$ cat config.mk
export PLATFORM = asap7
export DESIGN_NAME = lock_controller
export DESIGN_NICKNAME = d
export VERILOG_FILES = /design/src/rtl/lock_controller.sv
export SDC_FILE = /design/constraint.sdc
export NUM_CORES = 1
export LEC_CHECK = 0
export BUFFER_PORTS_ARGS = -buffer_cell BUFx2_ASAP7_75t_R
export CAP_MARGIN = 20
export CORE_MARGIN = 1.5
export CORE_UTILIZATION = 45
export CORNER = BC
export DETAILED_ROUTE_END_ITERATION = 7
export PLACE_DENSITY_LB_ADDON = 0.15
export SYNTH_ARGS = -nofsm -noshare
export SYNTH_HDL_FRONTEND = slang
export SYNTH_SLANG_ARGS = --single-unit
$ cat constraint.sdc
# times in ps, capacitances in fF
create_clock -name hwclk -period 240 [get_ports hwclk]
set_input_delay 48 -clock hwclk [delete_from_list [all_inputs] [get_ports hwclk]]
set_output_delay 48 -clock hwclk [all_outputs]
set_load 3 [all_outputs]
$ cat src/rtl/lock_controller.sv
// Keypad lock controller: collects a four-digit BCD code, checks it on '#',
// and sequences the unlock hold, failure blink and lockout timer.
module lock_controller #(
    parameter logic [15:0] CODE           = 16'h1234,
    parameter int          MAX_FAILS      = 3,
    parameter int          OPEN_CYCLES    = 60_000_000,
    parameter int          LOCKOUT_CYCLES = 120_000_000
) (
    input  logic       hwclk,
    input  logic       reset,
    input  logic [3:0] button,
    input  logic       bstate,
    input  logic       done_blinking,
    output logic       unlocked,
    output logic       lockout,
    output logic       start_blinking,
    output logic       blink_type,
    output logic [2:0] digit_count
);

    localparam int CNT_MAX = (OPEN_CYCLES > LOCKOUT_CYCLES) ? OPEN_CYCLES : LOCKOUT_CYCLES;
    localparam int CW      = (CNT_MAX > 1) ? $clog2(CNT_MAX) : 1;
    localparam int FW      = $clog2(MAX_FAILS + 1);
    localparam logic [CW-1:0] OPEN_LOAD  = CW'(OPEN_CYCLES - 1);
    localparam logic [CW-1:0] LOCK_LOAD  = CW'(LOCKOUT_CYCLES - 1);
    localparam logic [FW-1:0] FAIL_LIMIT = FW'(MAX_FAILS);

    typedef enum logic [2:0] {
        S_ENTRY   = 3'd0,
        S_CHECK   = 3'd1,
        S_OPEN    = 3'd2,
        S_FAIL    = 3'd3,
        S_LOCKOUT = 3'd4
    } state_t;

    state_t          r_state;
    state_t          w_next_state;
    logic            r_bstate;
    logic [3:0]      r_button;
    logic [15:0]     r_buf, w_buf;
    logic [2:0]      r_count, w_count;
    logic            r_ovf, w_ovf;
    logic [FW-1:0]   r_fail, w_fail, w_fail_inc;
    logic [CW-1:0]   r_cnt, w_cnt;
    logic            r_start, w_start;
    logic            r_btype, w_btype;
    logic            r_unlocked, r_lockout;
    logic            w_key_evt, w_match;

    // A key event fires on the cycle bstate is first seen low after being high.
    assign w_key_evt  = r_bstate & ~bstate;
    assign w_match    = (r_count == 3'd4) && !r_ovf && (r_buf == CODE);
    assign w_fail_inc = r_fail + FW'(1'b1);

    // Keypad sampling: latch the key while held, remember last bstate.
    always_ff @(posedge hwclk) begin
        if (reset) begin
            r_bstate <= 1'b0;
            r_button <= 4'd0;
        end else begin
            r_bstate <= bstate;
            r_button <= bstate ? button : r_button;
        end
    end

    // Next-state and datapath decisions.
    always_comb begin
        w_next_state = r_state;
        w_buf        = r_buf;
        w_count      = r_count;
        w_ovf        = r_ovf;
        w_fail       = r_fail;
        w_cnt        = r_cnt;
        w_start      = 1'b0;
        w_btype      = r_btype;
        case (r_state)
            S_ENTRY: begin
                if (w_key_evt && (r_button <= 4'd9)) begin
                    if (r_count == 3'd4) begin
                        w_ovf = 1'b1;
                    end else begin
                        w_buf   = {r_buf[11:0], r_button};
                        w_count = r_count + 3'd1;
                    end
                end else if (w_key_evt && (r_button == 4'd10)) begin
                    w_buf   = 16'd0;
                    w_count = 3'd0;
                    w_ovf   = 1'b0;
                end else if (w_key_evt && (r_button == 4'd11)) begin
                    w_next_state = S_CHECK;
                end else begin
                    w_next_state = S_ENTRY;
                end
            end
            S_CHECK: begin
                w_buf   = 16'd0;
                w_count = 3'd0;
                w_ovf   = 1'b0;
                if (w_match) begin
                    w_next_state = S_OPEN;
                    w_fail       = '0;
                    w_cnt        = OPEN_LOAD;
                    w_start      = 1'b1;
                    w_btype      = 1'b1;
                end else if (w_fail_inc == FAIL_LIMIT) begin
                    // Final strike goes straight to lockout with no blink request.
                    w_next_state = S_LOCKOUT;
                    w_fail       = w_fail_inc;
                    w_cnt        = LOCK_LOAD;
                end else begin
                    w_next_state = S_FAIL;
                    w_fail       = w_fail_inc;
                    w_start      = 1'b1;
                    w_btype      = 1'b0;
                end
            end
            S_OPEN: begin
                if (w_key_evt && (r_button == 4'd11)) begin
                    w_next_state = S_ENTRY;
                    w_cnt        = '0;
                end else if (r_cnt == '0) begin
                    w_next_state = S_ENTRY;
                end else begin
                    w_cnt = r_cnt - CW'(1'b1);
                end
            end
            S_FAIL: begin
                // done_blinking during the request cycle belongs to an older sequence.
                if (!r_start && done_blinking) begin
                    w_next_state = S_ENTRY;
                end else begin
                    w_next_state = S_FAIL;
                end
            end
            S_LOCKOUT: begin
                if (r_cnt == '0) begin
                    w_next_state = S_ENTRY;
                    w_fail       = '0;
                end else begin
                    w_cnt = r_cnt - CW'(1'b1);
                end
            end
            default: begin
                w_next_state = S_ENTRY;
            end
        endcase
    end

    // State register.
    always_ff @(posedge hwclk) begin
        if (reset) begin
            r_state <= S_ENTRY;
        end else begin
            r_state <= w_next_state;
        end
    end

    // Datapath and registered outputs.
    always_ff @(posedge hwclk) begin
        if (reset) begin
            r_buf      <= 16'd0;
            r_count    <= 3'd0;
            r_ovf      <= 1'b0;
            r_fail     <= '0;
            r_cnt      <= '0;
            r_start    <= 1'b0;
            r_btype    <= 1'b0;
            r_unlocked <= 1'b0;
            r_lockout  <= 1'b0;
        end else begin
            r_buf      <= w_buf;
            r_count    <= w_count;
            r_ovf      <= w_ovf;
            r_fail     <= w_fail;
            r_cnt      <= w_cnt;
            r_start    <= w_start;
            r_btype    <= w_btype;
            r_unlocked <= (w_next_state == S_OPEN);
            r_lockout  <= (w_next_state == S_LOCKOUT);
        end
    end

    assign unlocked       = r_unlocked;
    assign lockout        = r_lockout;
    assign start_blinking = r_start;
    assign blink_type     = r_btype;
    assign digit_count    = r_count;

endmodule

$ cat asap7_excerpts/config.mk
# From asap7/config.mk (excerpt)
# A value set with ?= is a default, which the design's own settings replace.
export DONT_USE_CELLS          = *x1p*_ASAP7* *xp*_ASAP7*
export DONT_USE_CELLS          += SDF* ICG*
export MIN_ROUTING_LAYER       ?= M2
export MIN_CLK_ROUTING_LAYER   ?= M4
export MAX_ROUTING_LAYER       ?= M7
$ cat asap7_excerpts/tech.lef
# From asap7/lef/asap7_tech_1x_201209.lef (excerpt)
LAYER M1
  TYPE ROUTING ;
  DIRECTION VERTICAL ;
  PITCH 0.036 ;
  WIDTH 0.018 ;
END M1
LAYER M2
  TYPE ROUTING ;
  DIRECTION HORIZONTAL ;
  WIDTH 0.018 ;
  PITCH 0.045 0.036 ;
END M2
LAYER M3
  TYPE ROUTING ;
  DIRECTION VERTICAL ;
  PITCH 0.036 ;
  WIDTH 0.018 ;
END M3
LAYER M4
  TYPE ROUTING ;
  DIRECTION HORIZONTAL ;
  PITCH 0.048 ;
  WIDTH 0.024 ;
END M4
LAYER M5
  TYPE ROUTING ;
  DIRECTION VERTICAL ;
  PITCH 0.048 ;
  WIDTH 0.024 ;
END M5
LAYER M6
  TYPE ROUTING ;
  DIRECTION HORIZONTAL ;
  PITCH 0.064 ;
  WIDTH 0.032 ;
END M6
LAYER M7
  TYPE ROUTING ;
  DIRECTION VERTICAL ;
  PITCH 0.064 ;
  WIDTH 0.032 ;
  TYPE ROUTING ;
  DIRECTION VERTICAL ;
END M7
# From asap7/lef/asap7sc7p5t_28_R_1x_220121a.lef (excerpt)
SITE asap7sc7p5t
  CLASS CORE ;
  SIZE 0.054 BY 0.270 ;
END asap7sc7p5t
$ cat asap7_excerpts/setRC.tcl
# From asap7/setRC.tcl (excerpt)
# Resistance in kohm and capacitance in fF, per um of wire. Final timing uses extracted values instead.
set_layer_rc -layer M2 -resistance 4.62311E-02 -capacitance 1.84542E-01
set_layer_rc -layer M3 -resistance 3.63251E-02 -capacitance 1.53955E-01
set_layer_rc -layer M4 -resistance 2.03083E-02 -capacitance 1.89434E-01
set_layer_rc -layer M5 -resistance 1.93005E-02 -capacitance 1.71593E-01
set_layer_rc -layer M6 -resistance 1.18619E-02 -capacitance 1.76146E-01
set_layer_rc -layer M7 -resistance 1.25311E-02 -capacitance 1.47030E-01
set_wire_rc -signal -resistance 3.23151E-02 -capacitance 1.73323E-01
set_wire_rc -clock -resistance 5.13971E-02 -capacitance 1.44549E-01
$ cat asap7_excerpts/cells.lib
/* An excerpt, not the whole library; the values are those that the flow read. Cells: for some kinds
   of gate, the type with the most total area after synthesis of run 1. It also covers part of the
   worst setup path after layout of run 1. Delay tables are given for some arcs of that path, cut to
   the rows and columns near its slews and loads. Of an arc's conditions, only those that set its
   delay on the path are kept. Units and nominal conditions, the same in each file, are given once.
   Other cells, attributes and tables are omitted. */
/* asap7/lib/NLDM/asap7sc7p5t_AO_RVT_FF_nldm_211120.lib.gz */
library (asap7sc7p5t_AO_RVT_FF_nldm_211120) {
  delay_model : table_lookup;
  capacitive_load_unit (1,ff);
  leakage_power_unit : "1pW";
  time_unit : "1ps";
  voltage_unit : "1V";
  input_threshold_pct_fall : 50;
  input_threshold_pct_rise : 50;
  nom_temperature : 0;
  nom_voltage : 0.77;
  output_threshold_pct_fall : 50;
  output_threshold_pct_rise : 50;
  slew_lower_threshold_pct_fall : 10;
  slew_lower_threshold_pct_rise : 10;
  slew_upper_threshold_pct_fall : 90;
  slew_upper_threshold_pct_rise : 90;
  operating_conditions (PVT_0P77V_0C) {
    process : 1;
    temperature : 0;
    voltage : 0.77;
  }
  lu_table_template (delay_template_7x7_x1) {
    variable_1 : input_net_transition;
    variable_2 : total_output_net_capacitance;
  }
  cell (AO21x1_ASAP7_75t_R) {
    area : 0.08748;
    leakage_power () {
      value : 82.0151;
    }
    pin (Y) {
      direction : output;
      function : "(A1 * A2) + (B)";
    }
    pin (A1) {
      direction : input;
      capacitance : 0.620008;
    }
    pin (A2) {
      direction : input;
      capacitance : 0.634173;
    }
    pin (B) {
      direction : input;
      capacitance : 0.634463;
    }
  }
  cell (AOI211x1_ASAP7_75t_R) {
    area : 0.17496;
    pin (Y) {
      direction : output;
      function : "(!A1 * !B * !C) + (!A2 * !B * !C)";
      timing () {
        related_pin : "B";
        timing_sense : negative_unate;
        timing_type : combinational;
        when : "(!A1 * A2 * !C)";
        cell_rise (delay_template_7x7_x1) {
          index_1 ("5, 10, 20");
          index_2 ("0.72, 1.44");
          values ( \
            "9.34377, 12.1395", \
            "10.4852, 13.2972", \
            "12.3582, 15.5187" \
          );
        }
      }
    }
    pin (A1) {
      direction : input;
      capacitance : 0.91577;
    }
    pin (A2) {
      direction : input;
      capacitance : 0.997;
    }
    pin (B) {
      direction : input;
      capacitance : 0.975073;
    }
    pin (C) {
      direction : input;
      capacitance : 1.05968;
    }
  }
}
/* asap7/lib/NLDM/asap7sc7p5t_INVBUF_RVT_FF_nldm_220122.lib.gz */
library (asap7sc7p5t_INVBUF_RVT_FF_nldm_211120) {
  lu_table_template (delay_template_7x7_x1) {
    variable_1 : input_net_transition;
    variable_2 : total_output_net_capacitance;
  }
  cell (BUFx6f_ASAP7_75t_R) {
    area : 0.1458;
    pin (Y) {
      direction : output;
      function : "A";
      timing () {
        related_pin : "A";
        timing_sense : positive_unate;
        timing_type : combinational;
        cell_fall (delay_template_7x7_x1) {
          index_1 ("10, 20, 40");
          index_2 ("5.76, 11.52, 23.04");
          values ( \
            "14.9841, 17.745, 22.5971", \
            "18.0847, 20.795, 25.6444", \
            "22.59, 25.426, 30.38" \
          );
        }
      }
    }
    pin (A) {
      direction : input;
      capacitance : 1.33316;
    }
  }
}
/* asap7/lib/NLDM/asap7sc7p5t_OA_RVT_FF_nldm_211120.lib.gz */
library (asap7sc7p5t_OA_RVT_FF_nldm_211120) {
  lu_table_template (delay_template_7x7_x1) {
    variable_1 : input_net_transition;
    variable_2 : total_output_net_capacitance;
  }
  cell (OA21x2_ASAP7_75t_R) {
    area : 0.10206;
    pin (Y) {
      direction : output;
      function : "(A1 * B) + (A2 * B)";
      timing () {
        related_pin : "B";
        timing_sense : positive_unate;
        timing_type : combinational;
        when : "(A1 * !A2)";
        cell_rise (delay_template_7x7_x1) {
          index_1 ("20, 40, 80");
          index_2 ("2.88, 5.76");
          values ( \
            "21.4773, 25.8598", \
            "24.3251, 28.7729", \
            "28.3808, 32.8934" \
          );
        }
      }
    }
    pin (A1) {
      direction : input;
      capacitance : 0.618357;
    }
    pin (A2) {
      direction : input;
      capacitance : 0.64849;
    }
    pin (B) {
      direction : input;
      capacitance : 0.636321;
    }
  }
  cell (OAI22x1_ASAP7_75t_R) {
    area : 0.1458;
    leakage_power () {
      value : 120.078;
    }
    pin (Y) {
      direction : output;
      function : "(!A1 * !A2) + (!B1 * !B2)";
    }
    pin (A1) {
      direction : input;
      capacitance : 1.19764;
    }
    pin (A2) {
      direction : input;
      capacitance : 1.33519;
    }
    pin (B1) {
      direction : input;
      capacitance : 1.10439;
    }
    pin (B2) {
      direction : input;
      capacitance : 1.24926;
    }
  }
}
/* asap7/lib/NLDM/asap7sc7p5t_SIMPLE_RVT_FF_nldm_211120.lib.gz */
library (asap7sc7p5t_SIMPLE_RVT_FF_nldm_250407) {
  lu_table_template (delay_template_7x7) {
    variable_1 : input_net_transition;
    variable_2 : total_output_net_capacitance;
  }
  cell (AND2x2_ASAP7_75t_R) {
    area : 0.08748;
    cell_leakage_power : 91.3895;
    leakage_power () {
      value : 91.3895;
    }
    pin (Y) {
      direction : output;
      function : "(A * B)";
    }
    pin (A) {
      direction : input;
      capacitance : 0.565527;
    }
    pin (B) {
      direction : input;
      capacitance : 0.577011;
    }
  }
  cell (NAND2x1_ASAP7_75t_R) {
    area : 0.08748;
    cell_leakage_power : 73.0228;
    leakage_power () {
      value : 73.0228;
    }
    pin (Y) {
      direction : output;
      function : "(!A) + (!B)";
      timing () {
        related_pin : "B";
        timing_sense : negative_unate;
        timing_type : combinational;
        cell_fall (delay_template_7x7) {
          index_1 ("5, 10, 20, 40, 80");
          index_2 ("0.72, 1.44, 2.88");
          values ( \
            "5.07962, 6.60964, 9.56679", \
            "6.2146, 8.04685, 11.0664", \
            "7.52647, 9.95867, 13.8238", \
            "9.01385, 12.2779, 17.3905", \
            "10.4924, 14.7092, 21.5665" \
          );
        }
      }
    }
    pin (A) {
      direction : input;
      capacitance : 1.07898;
    }
    pin (B) {
      direction : input;
      capacitance : 1.08055;
    }
  }
  cell (NOR2x1_ASAP7_75t_R) {
    area : 0.08748;
    pin (Y) {
      direction : output;
      function : "(!A * !B)";
      timing () {
        related_pin : "B";
        timing_sense : negative_unate;
        timing_type : combinational;
        cell_rise (delay_template_7x7) {
          index_1 ("20, 40");
          index_2 ("1.44, 2.88");
          values ( \
            "11.9025, 16.3684", \
            "15.1058, 20.9371" \
          );
        }
      }
    }
    pin (A) {
      direction : input;
      capacitance : 1.08944;
    }
    pin (B) {
      direction : input;
      capacitance : 1.10419;
    }
  }
}
/* asap7/lib/NLDM/asap7sc7p5t_SEQ_RVT_FF_nldm_220123.lib */
library (asap7sc7p5t_SEQ_RVT_FF_nldm_220123) {
  cell (DFFHQNx1_ASAP7_75t_R) {
    area : 0.2916;
    leakage_power () {
      value : 150.698;
    }
    pin (QN) {
      direction : output;
      function : "IQN";
    }
    pin (CLK) {
      direction : input;
      capacitance : 0.52201;
    }
    pin (D) {
      direction : input;
      capacitance : 0.62135;
    }
    ff (IQN,IQNN) {
      clocked_on : "CLK";
      next_state : "!D";
    }
  }
}
-- Use of the excerpt's cells after synthesis of run 1
- instances and area (library cell ; count ; total area (um^2)):
    DFFHQNx1 ; 60 ; 17.496
    OAI22x1 ; 19 ; 2.770
    AO21x1 ; 29 ; 2.537
    AND2x2 ; 28 ; 2.449
    NAND2x1 ; 26 ; 2.274
    OA21x2 ; 22 ; 2.245
    NOR2x1 ; 14 ; 1.225
    AOI211x1 ; 2 ; 0.350
    BUFx6f ; 1 ; 0.146
    types not in the excerpt (27) ; 174 ; 16.198
    all cells ; 375 ; 47.691

-- Worst setup path after layout of run 1, arc by arc
Loads are pin plus wire capacitance. Wire resistance can move a delay away from a plain table lookup.
- kind: flip-flop to flip-flop
- launch clock arrival: 46.7 ps
- arcs (library cell ; arc ; edge in and out ; input wire delay (ps) ; input slew (ps) ; load capacitance (fF) ; arc delay (ps)):
    DFFHQNx1 ; CLK -> QN ; rise -> rise ; 0.0 ; 25.6 ; 6.15 ; 57.6
    NAND2x1 ; B -> Y ; rise -> fall ; 0.7 ; 45.3 ; 2.58 ; 16.7
    NOR2x1 ; B -> Y ; fall -> rise ; 0.3 ; 22.9 ; 2.06 ; 14.3
    OA21x2 ; B -> Y ; rise -> rise ; 0.1 ; 21.3 ; 5.70 ; 25.5
    OA21x2 ; A2 -> Y ; rise -> rise ; 1.1 ; 22.2 ; 2.08 ; 20.8
    NAND2x1 ; B -> Y ; rise -> fall ; 0.3 ; 10.9 ; 1.38 ; 8.0
    BUFx6f ; A -> Y ; fall -> fall ; 0.1 ; 10.1 ; 21.44 ; 19.3
    OA211x2 ; B -> Y ; fall -> fall ; 5.3 ; 29.1 ; 1.15 ; 32.8
    AOI211x1 ; B -> Y ; fall -> rise ; 0.1 ; 10.4 ; 0.89 ; 11.2
- arrival time: 261.1 ps
- data required time: 272.3 ps
- slack: 11.2 ps

==> reports/results.ini, run 1 <==
[synth]
ys_seq_elements = 60
syn_area_sq_um = 47.7
synth_commonest_cells = DFFHQNx1, INVx1, AO21x1
synthTopCellsByArea = DFFHQNx1, OAI22x1, AO21x1, AND2x2, NAND2x1
syn_avg_cell_area_sq_um = 0.127
yosys.area.top_type = DFFHQNx1
synth_most_common_cell = DFFHQNx1
synth_cell_types = 36
synth_top_area_frac = 0.367
yosys_warnings = 1
ys_async_sr_fraction = 0
synthCells = 375
synth_flop_cell = DFFHQNx1
synth_fp_nets = 383
ys_seq_area_frac = 0.367

[layout]
nNetsFinal = 424
fillers = 534
antennaDiodeCount = 0
regArea_sq_um = 17.5
final_cells = 495
multi_input_comb_area_sq_um = 27.1
drive_gt1_frac = 0.361
area_growth_pct = 14.1

[route]
wl_per_cell_um = 1.92
via_per_inst = 7.21
drc = 0
vias = 3570
postRouteAntennaNets = 0
drt_iter0_markers = 82
m3_length_um = 443
dr.pass1.iters = 3
routed-wl-m4_um = 73
wl_m2_um = 415
drt-total-wl_um = 948

[sta]
rsz0062_at_grt = false
tns_ps = 0
slew_headroom = 0.797
holdWs_ps = 17.4
fin_crit_ps = 229
setup_viol = 0
tightest_slew_ps = 64.8
maxSlewViolCount = 0
skew_ps = 5.21
fmax_mhz = 4370
fin_ws_ps = 11.2
layout_worst_path_cycle_share = 0.953
hold_viol_final = 0

[placement]
dp_slack_ps = 11.3
dp.cells = 479
hpwl_um = 691
io_buffers = 14
routabilityCongestion = 0.537

[global_routing]
grt_start_max_net_pins = 21
grtUsageTotal = 0.0677
grt-ovfl-total = 0
grt_pass1_vias = 3213
grt_pass1_wl_mm = 1.56

[clock_network]
cts.path.max_buffers = 2
hold_buffers = 0
cts_sinks = 60
clk_pin_slew_ps = 26
cts_buffers = 9
cts-htree-levels = 3
cts_resized = 0
post-cts-setup-buffers = 0
cts_tree = done
root_buffer = BUFx2
worstSkewPairLatency_ps = 48

[run]
drv_cap = 0

[worst_hold_path]
hp-class = in -> reg

[floorplan]
dieWidth_um = 13.3
core_sq_um = 102
io_pins = 15
rows = 37
chipHeight_um = 13.3
initial_core_util = 0.465
dieArea_sq_um = 177

[power]
p_total_mw = 2.06
power.leakage_nw = 37.6
power_density_nw_per_um2 = 37900
peakVddDrop_mv = 12.9

[worst_setup_path]
cp_max_fo = 20
cp-end-kind = flop
crit_arrival_ps = 261
critical_path_class = reg -> reg
startpoint_type = flop
cp.required_ps = 272

[status]
status = finished clean

-- final cells by class --
cell class,count,share of cell area
Tap cell,74,0.0397
Inverter,38,0.0308
Timing Repair Buffer,48,0.0777
Sequential cell,60,0.322
Clock buffer,14,0.0292
Clock inverter,2,0.00268
Multi-Input combinational cell,259,0.498
-- power by group --
group	leakage (nW)	switching, mW	internal (mW)
logic	26.4	0.670	0.582
clock network	1.35	0.146	0.157
registers	9.91	0.0470	0.462
total	37.6	0.863	1.20
-- sequential cells by signal (all words and copies together) (netlist names) --
register        flops
r_buf              16
r_bstate            1
r_state             2
r_button            4
r_cnt              27
blink_type          1
r_ovf               1
digit_count         3
r_fail              2
lockout             1
unlocked            1
start_blinking      1
-- worst max-delay path, stage by stage, from the launching register on --
cell	delay, ps
DFFHQNx1	58
NAND2x1	17
NOR2x1	14
OA21x2	25
OA21x2	21
NAND2x1	8
BUFx6f	19
OA211x2	33
AOI211x1	11
-- placed cells by master, fill, tap and decap left out, drive strengths merged, types with 4 or more instances in the layout --
master / count
BUF: 62
DFFHQN: 60
INV: 40
AO21: 30
AND2: 28
NAND2: 27
AND3: 24
OA21: 22
OAI22: 19
OA211: 16
AOI21: 16
AND4: 16
NOR2: 14
OR3: 11
AND5: 8
OAI21: 6
OR2: 5
OR4: 4
-- cells by family (layout without fill, tap and decap cells) --
kind of cell	Yosys count	after routing	share of synthesized area
DFF	60	60	0.367
buffers and inverters	56	102	0.0651
and+or+nand+nor	140	140	0.281
AOI/OAI and AO/OA	117	117	0.281
xor gates and xnor gates	2	2	0.00673
-- routing by layer --
metal / vias up / share of wire / GRT usage
M1: 1425 / - / -
M2: 1972 / 0.44 / 0.165
M3: 148 / 0.47 / 0.125
M4: 23 / 0.077 / 0.0273
M5: 2 / 0.015 / 0.0148
M6: 0 / 0 / 0
M7: - / 0 / 0
-- stage by stage --
| step | cell area [sq um] | util |
|---|---|---|
| 2_1_floorplan | 47.7 | - |
| 3_3_place_gp | 52.7 | 0.514 |
| 3_5_place_dp | 52.7 | 0.514 |
| 4_1_cts | 54.4 | 0.531 |
| 5_1_grt | 54.4 | 0.531 |
| 6_report | 54.4 | 0.531 |
-- path summary, 6_finish.rpt --
check / startpoint / endpoint / slack (ps) / depth (start not counted)
setup reg to reg: lockout$_SDFF_PP0_ / r_cnt[18]$_SDFFE_PP0P_ / 11 / 8
setup / recovery: lockout$_SDFF_PP0_ / r_cnt[18]$_SDFFE_PP0P_ / 11 / 8
hold / removal: bstate / r_bstate$_SDFF_PP0_ / 17 / 2
hold reg to reg: r_cnt[18]$_SDFFE_PP0P_ / r_cnt[18]$_SDFFE_PP0P_ / 47 / 1
(Power assumes the default switching activity.)
==> run 2, diff against run 1 <==
Settings changed: RECOVER_POWER set to 25.
==> reports/results.ini, run 2 (same netlist as run 1, synthesis figures left out) <==
[sta]
setup_viol = 0  ; unchanged
slew_headroom = 0.798  ; about the same
layout_worst_path_cycle_share = 0.959  ; +0.00587
fin_crit_ps = 230  ; +1.41 ps
hold_viol_final = 0  ; unchanged
tightest_slew_ps = 64.6  ; -0.208 ps
maxSlewViolCount = 0  ; unchanged
fmax_mhz = 4340  ; -0.61%
skew_ps = 4.82  ; -0.389 ps
rsz0062_at_grt = false
fin_ws_ps = 9.81  ; -1.41 ps

[power]
p_clk_frac = 0.147  ; about the same
p_total_mw = 2.06  ; about the same
power.leakage_nw = 37.5  ; -0.41%
intPower_mw = 1.20  ; about the same
netSwitchingPower_mw = 0.863  ; about the same
seqPwrFrac = 0.247  ; about the same
pwr-share-comb = 0.607  ; about the same
peakVddDrop_mv = 12.9  ; about the same
p_sw_frac = 0.418  ; about the same
power_density_nw_per_um2 = 38000  ; about the same

[clock_network]
worstSkewPairLatency_ps = 47  ; about the same
post-cts-setup-buffers = 0  ; unchanged
clk_pin_slew_ps = 25  ; about the same
cts_buffers = 9  ; unchanged
hold_buffers = 0  ; unchanged
root_buffer = BUFx2
cts.path.max_buffers = 2  ; unchanged
cts_tree = done
cts_sinks = 60  ; unchanged
cts_resized = 0  ; unchanged
cts-htree-levels = 3  ; unchanged

[route]
vias = 3575  ; +0.14%
drt_iter0_markers = 97  ; +18%
dr.pass1.iters = 4  ; +1
postRouteAntennaNets = 0  ; unchanged
via_per_inst = 7.22  ; +0.14%
drc = 0  ; unchanged
drt-total-wl_um = 946  ; -0.21%
wl_per_cell_um = 1.91  ; -0.21%

[global_routing]
grt_pass1_vias = 3213  ; unchanged
grt_pass1_wl_mm = 1.56  ; unchanged
grt.m4_usage = 0.0273  ; unchanged
grt_use_m2 = 0.165  ; unchanged
globalRoute.busiestLayer = M2
grtUsageTotal = 0.0677  ; unchanged
grt_start_max_net_pins = 21  ; unchanged
grt-ovfl-total = 0  ; unchanged
m3_usage = 0.125  ; unchanged

[floorplan]
rows = 37  ; unchanged
initial_core_util = 0.465  ; unchanged
dieWidth_um = 13.3  ; unchanged
chipHeight_um = 13.3  ; unchanged
io_pins = 15  ; unchanged
dieArea_sq_um = 177  ; unchanged
core_sq_um = 102  ; unchanged

[layout]
nNetsFinal = 424  ; unchanged
final_common_cell = DFFHQNx1
largest-register = r_cnt
antennaDiodeCount = 0  ; unchanged
largest_reg_flops = 27  ; unchanged
final_cell_mix = DFFHQNx1, INVx1, AO21x1, BUFx2, AND2x2
fillers = 536  ; +0.37%
area_growth_pct = 13.9
drive_gt1_frac = 0.361  ; unchanged
reg_top3 = r_cnt: 27 flops, r_buf: 16 flops, r_button: 4 flops

[worst_setup_path]
cp_max_fo = 20  ; unchanged
critical-path-top-delay-family = compound AO/OA/AOI/OAI gates
cp.required_ps = 272  ; about the same
crit_arrival_ps = 262  ; about the same
slowest_delay_ps = 58  ; about the same
cp-end-kind = flop
cp_slowest_cell = DFFHQNx1
path_cells = NAND2x1 > NOR2x1 > OA21x2 > OA21x2 > NAND2x1 > BUFx6f > OA211x2 > AOI211x1
critical_path_class = reg -> reg
startpoint_type = flop
crit_buf_inv = 1  ; unchanged

[placement]
routabilityCongestion = 0.537  ; unchanged
io_buffers = 14  ; unchanged
hpwl_um = 691  ; unchanged
dp_slack_ps = 11.3  ; unchanged

[status]
status = finished clean

[run]
drv_cap = 0  ; unchanged

[worst_hold_path]
hp-class = in -> reg

run 2: cell types whose count changed in the layout (fill, tap and decap cells not counted):
cell / delta
BUFx2: +4
BUFx3: -4
run 2: worst paths after layout:
check / startpoint / end / slack (ps) / cells past startpoint
worst min register to register: r_cnt[18]$_SDFFE_PP0P_ / r_cnt[18]$_SDFFE_PP0P_ / 47 / 1
worst max-delay path: lockout$_SDFF_PP0_ / r_cnt[18]$_SDFFE_PP0P_ / 10 / 8
worst min-delay path: bstate / r_bstate$_SDFF_PP0_ / 17 / 2
worst max register to register: lockout$_SDFF_PP0_ / r_cnt[18]$_SDFFE_PP0P_ / 10 / 8
run 2: cell type report:
cell class | instances | area (sq um) | share of cell area
Sequential cell | 60 | 17.5 | 0.322
Tap cell | 74 | 2.16 | 0.0397
Timing Repair Buffer | 48 | 4.17 | 0.0767
Inverter | 38 | 1.68 | 0.0309
Clock inverter | 2 | 0.146 | 0.00268
Clock buffer | 14 | 1.59 | 0.0292
Multi-Input combinational cell | 259 | 27.1 | 0.499
run 2: layer usage:
metal / vias up / wire [um]
M5: 0 / 15
M7: - / 0
M2: 1977 / 420
M4: 18 / 69
M3: 155 / 440
M1: 1425 / -
M6: 0 / 0
run 2: through the flow:
step	TNS (ps)	instances	util	area (sq um)	hold slack (ps)
floorplan	-7.36	375	-	47.7	43.3
global placement	0	479	0.514	52.7	46.2
detailed placement	0	479	0.514	52.7	46.8
CTS	0	495	0.531	54.4	14.6
global route	0	495	0.530	54.3	12.2
finish	0	495	0.530	54.3	17.4
run 2: power groups by stage:
| stage | registers (mW) | logic, mW | clock network (mW) |
|---|---|---|---|
| after detailed placement | 0.525 | 1.24 | 0 |
| final | 0.509 | 1.25 | 0.303 |
| after floorplan | 0.530 | 1.04 | 0 |
| after global placement | 0.525 | 1.23 | 0 |
| after CTS | 0.509 | 1.24 | 0.306 |
| after global routing | 0.512 | 1.30 | 0.319 |
==> run 3, diff against run 2 <==
Clock period 240 ps to 210 ps, I/O delays scaled along.
==> reports/results.ini, run 3 (same netlist as run 1, synthesis figures left out) <==
[worst_setup_path]
startpoint_type = flop
critical_path_class = reg -> reg
crit_arrival_ps = 264  ; about the same
cp_max_fo = 4  ; -80%
cp-end-kind = flop
cp.required_ps = 249  ; -24 ps

[global_routing]
grt.m4_usage = 0.0264  ; -0.000887
grt_use_m2 = 0.160  ; -0.00459
globalRoute.busiestLayer = M2
grtUsageTotal = 0.0713  ; +0.00355
grt_pass1_wl_mm = 1.64  ; +5.6%
m3_usage = 0.144  ; +0.0193
grt_pass1_vias = 3528  ; +9.8%
grt_start_max_net_pins = 25  ; +19%
grt-ovfl-total = 0  ; unchanged

[sta]
skew_ps = 3.95  ; -0.871 ps
layout_worst_path_cycle_share = 1.07  ; +0.113
tightest_slew_ps = 59.7  ; -4.90 ps
maxSlewViolCount = 0  ; unchanged
fin_crit_ps = 225  ; -5.07 ps
fmax_mhz = 4440  ; +2.3%
slew_headroom = 0.813  ; +0.0153
fin_ws_ps = -15.1  ; -24.9 ps
holdWs_ps = 10.6  ; -6.84 ps
rsz0062_at_grt = true
setup_viol = 24  ; +24
hold_viol_final = 0  ; unchanged

[power]
pwr-share-comb = 0.674  ; +0.067
p_clk_frac = 0.121  ; -0.026
netSwitchingPower_mw = 1.10  ; +27%
seqPwrFrac = 0.205  ; -0.042
intPower_mw = 1.70  ; +42%
power_density_nw_per_um2 = 45800  ; +21%
p_sw_frac = 0.392  ; -0.0263
peakVddDrop_mv = 15.2  ; +19%
power.leakage_nw = 47.7  ; +27%

[layout]
largest-register = r_cnt
final_common_cell = BUFx3
fin_util = 0.597  ; +0.0667
area_growth_pct = 28.3
nNetsFinal = 482  ; +14%
largest_reg_flops = 27  ; unchanged
drive_gt1_frac = 0.472  ; +0.111
reg_top3 = r_cnt: 27 flops, r_buf: 16 flops, r_button: 4 flops
fillers = 544  ; +1.5%
antennaDiodeCount = 0  ; unchanged
final_cells = 553  ; +12%
final_cell_mix = BUFx3, DFFHQNx1, INVx1

[placement]
io_buffers = 14  ; unchanged
routabilityCongestion = 0.538  ; +0.30%
hpwl_um = 725  ; +5.0%
dp.cells = 523  ; +9.2%

[clock_network]
cts_buffers = 9  ; unchanged
hold_buffers = 0  ; unchanged
root_buffer = BUFx2
cts_tree = done
worstSkewPairLatency_ps = 47  ; about the same
clk_pin_slew_ps = 24  ; -2 ps
cts.path.max_buffers = 2  ; unchanged
cts-htree-levels = 3  ; unchanged
cts_sinks = 60  ; unchanged

[route]
postRouteAntennaNets = 0  ; unchanged
dr.pass1.iters = 4  ; unchanged
wl_m2_um = 413  ; -1.7%
drt-total-wl_um = 996  ; +5.3%
vias = 3752  ; +5.0%
m3_length_um = 494  ; +12%
drt_iter0_markers = 74  ; -24%
via_per_inst = 6.78  ; -6.1%
routed-wl-m4_um = 71  ; +2.9%
wl_per_cell_um = 1.80  ; -5.8%
drc = 0  ; unchanged

[floorplan]
rows = 37  ; unchanged
dieArea_sq_um = 177  ; unchanged
initial_core_util = 0.465  ; unchanged
io_pins = 15  ; unchanged
dieWidth_um = 13.3  ; unchanged
chipHeight_um = 13.3  ; unchanged
core_sq_um = 102  ; unchanged

[status]
status = finished with violations
violations = negative setup slack

[run]
drv_cap = 0  ; unchanged

[worst_hold_path]
hp-class = in -> reg

## run 3: power by group through the flow
stage	Sequential [mW]	Combinational [mW]	Clock, mW
after floorplan	0.606	1.24	0
after global placement	0.591	1.65	0
after detailed placement	0.592	1.65	0
after CTS	0.572	1.70	0.342
after global routing	0.578	1.95	0.357
final	0.574	1.89	0.338
## run 3: layer usage
layer / vias up / part of all wire
M5: 0 / 0.017
M6: 0 / 0
M1: 1542 / -
M2: 2042 / 0.41
M7: - / 0
M4: 25 / 0.071
M3: 143 / 0.50
## run 3: area by class of cell
cell class	instances	area, sq um	share of cell area
Inverter	38	1.72	0.0281
Timing Repair Buffer	105	9.78	0.160
Sequential cell	60	17.6	0.287
Tap cell	74	2.16	0.0353
Clock buffer	14	1.55	0.0253
Clock inverter	2	0.146	0.00238
Multi-Input combinational cell	260	28.3	0.462
## run 3: critical path, stage by stage (launching register included)
cell and delay (ps):
DFFHQNx1 43, AND5x2 32, AND4x2 30, AND3x4 22, AND4x2 30, BUFx6f 15, AND3x1 17, AO21x1 12
OA21x2 15
## run 3: metrics by stage
stage	total power [mW]	setup TNS [ps]	worst slack, ps	instance area, sq um
final	2.80	-157	-15.1	61.2
after global routing	2.89	-284	-17.6	61.2
after CTS	2.62	-115	-11.3	59.8
after detailed placement	2.24	-190	-14.6	57.2
after global placement	2.24	-173	-14.1	57.2
after floorplan	1.85	-249	-36.9	48.8
## run 3: what timing repair did
action,in CTS,in global routing
setup buffers,7,5
setup endpoints to repair,25,38
gates resized for setup,4,15
pin swaps,11,18
cloned,1,1
## run 3: worst paths after layout
check	from	to	slack, ps	cells after the start
worst max register to register	r_cnt[2]$_SDFFE_PP0P_	r_cnt[20]$_SDFFE_PP0P_	-15	8
worst min register to register	r_buf[13]$_SDFFE_PP0P_	r_buf[13]$_SDFFE_PP0P_	49	2
worst min-delay path	bstate	r_bstate$_SDFF_PP0_	11	2
worst max-delay path	r_cnt[2]$_SDFFE_PP0P_	r_cnt[20]$_SDFFE_PP0P_	-15	8
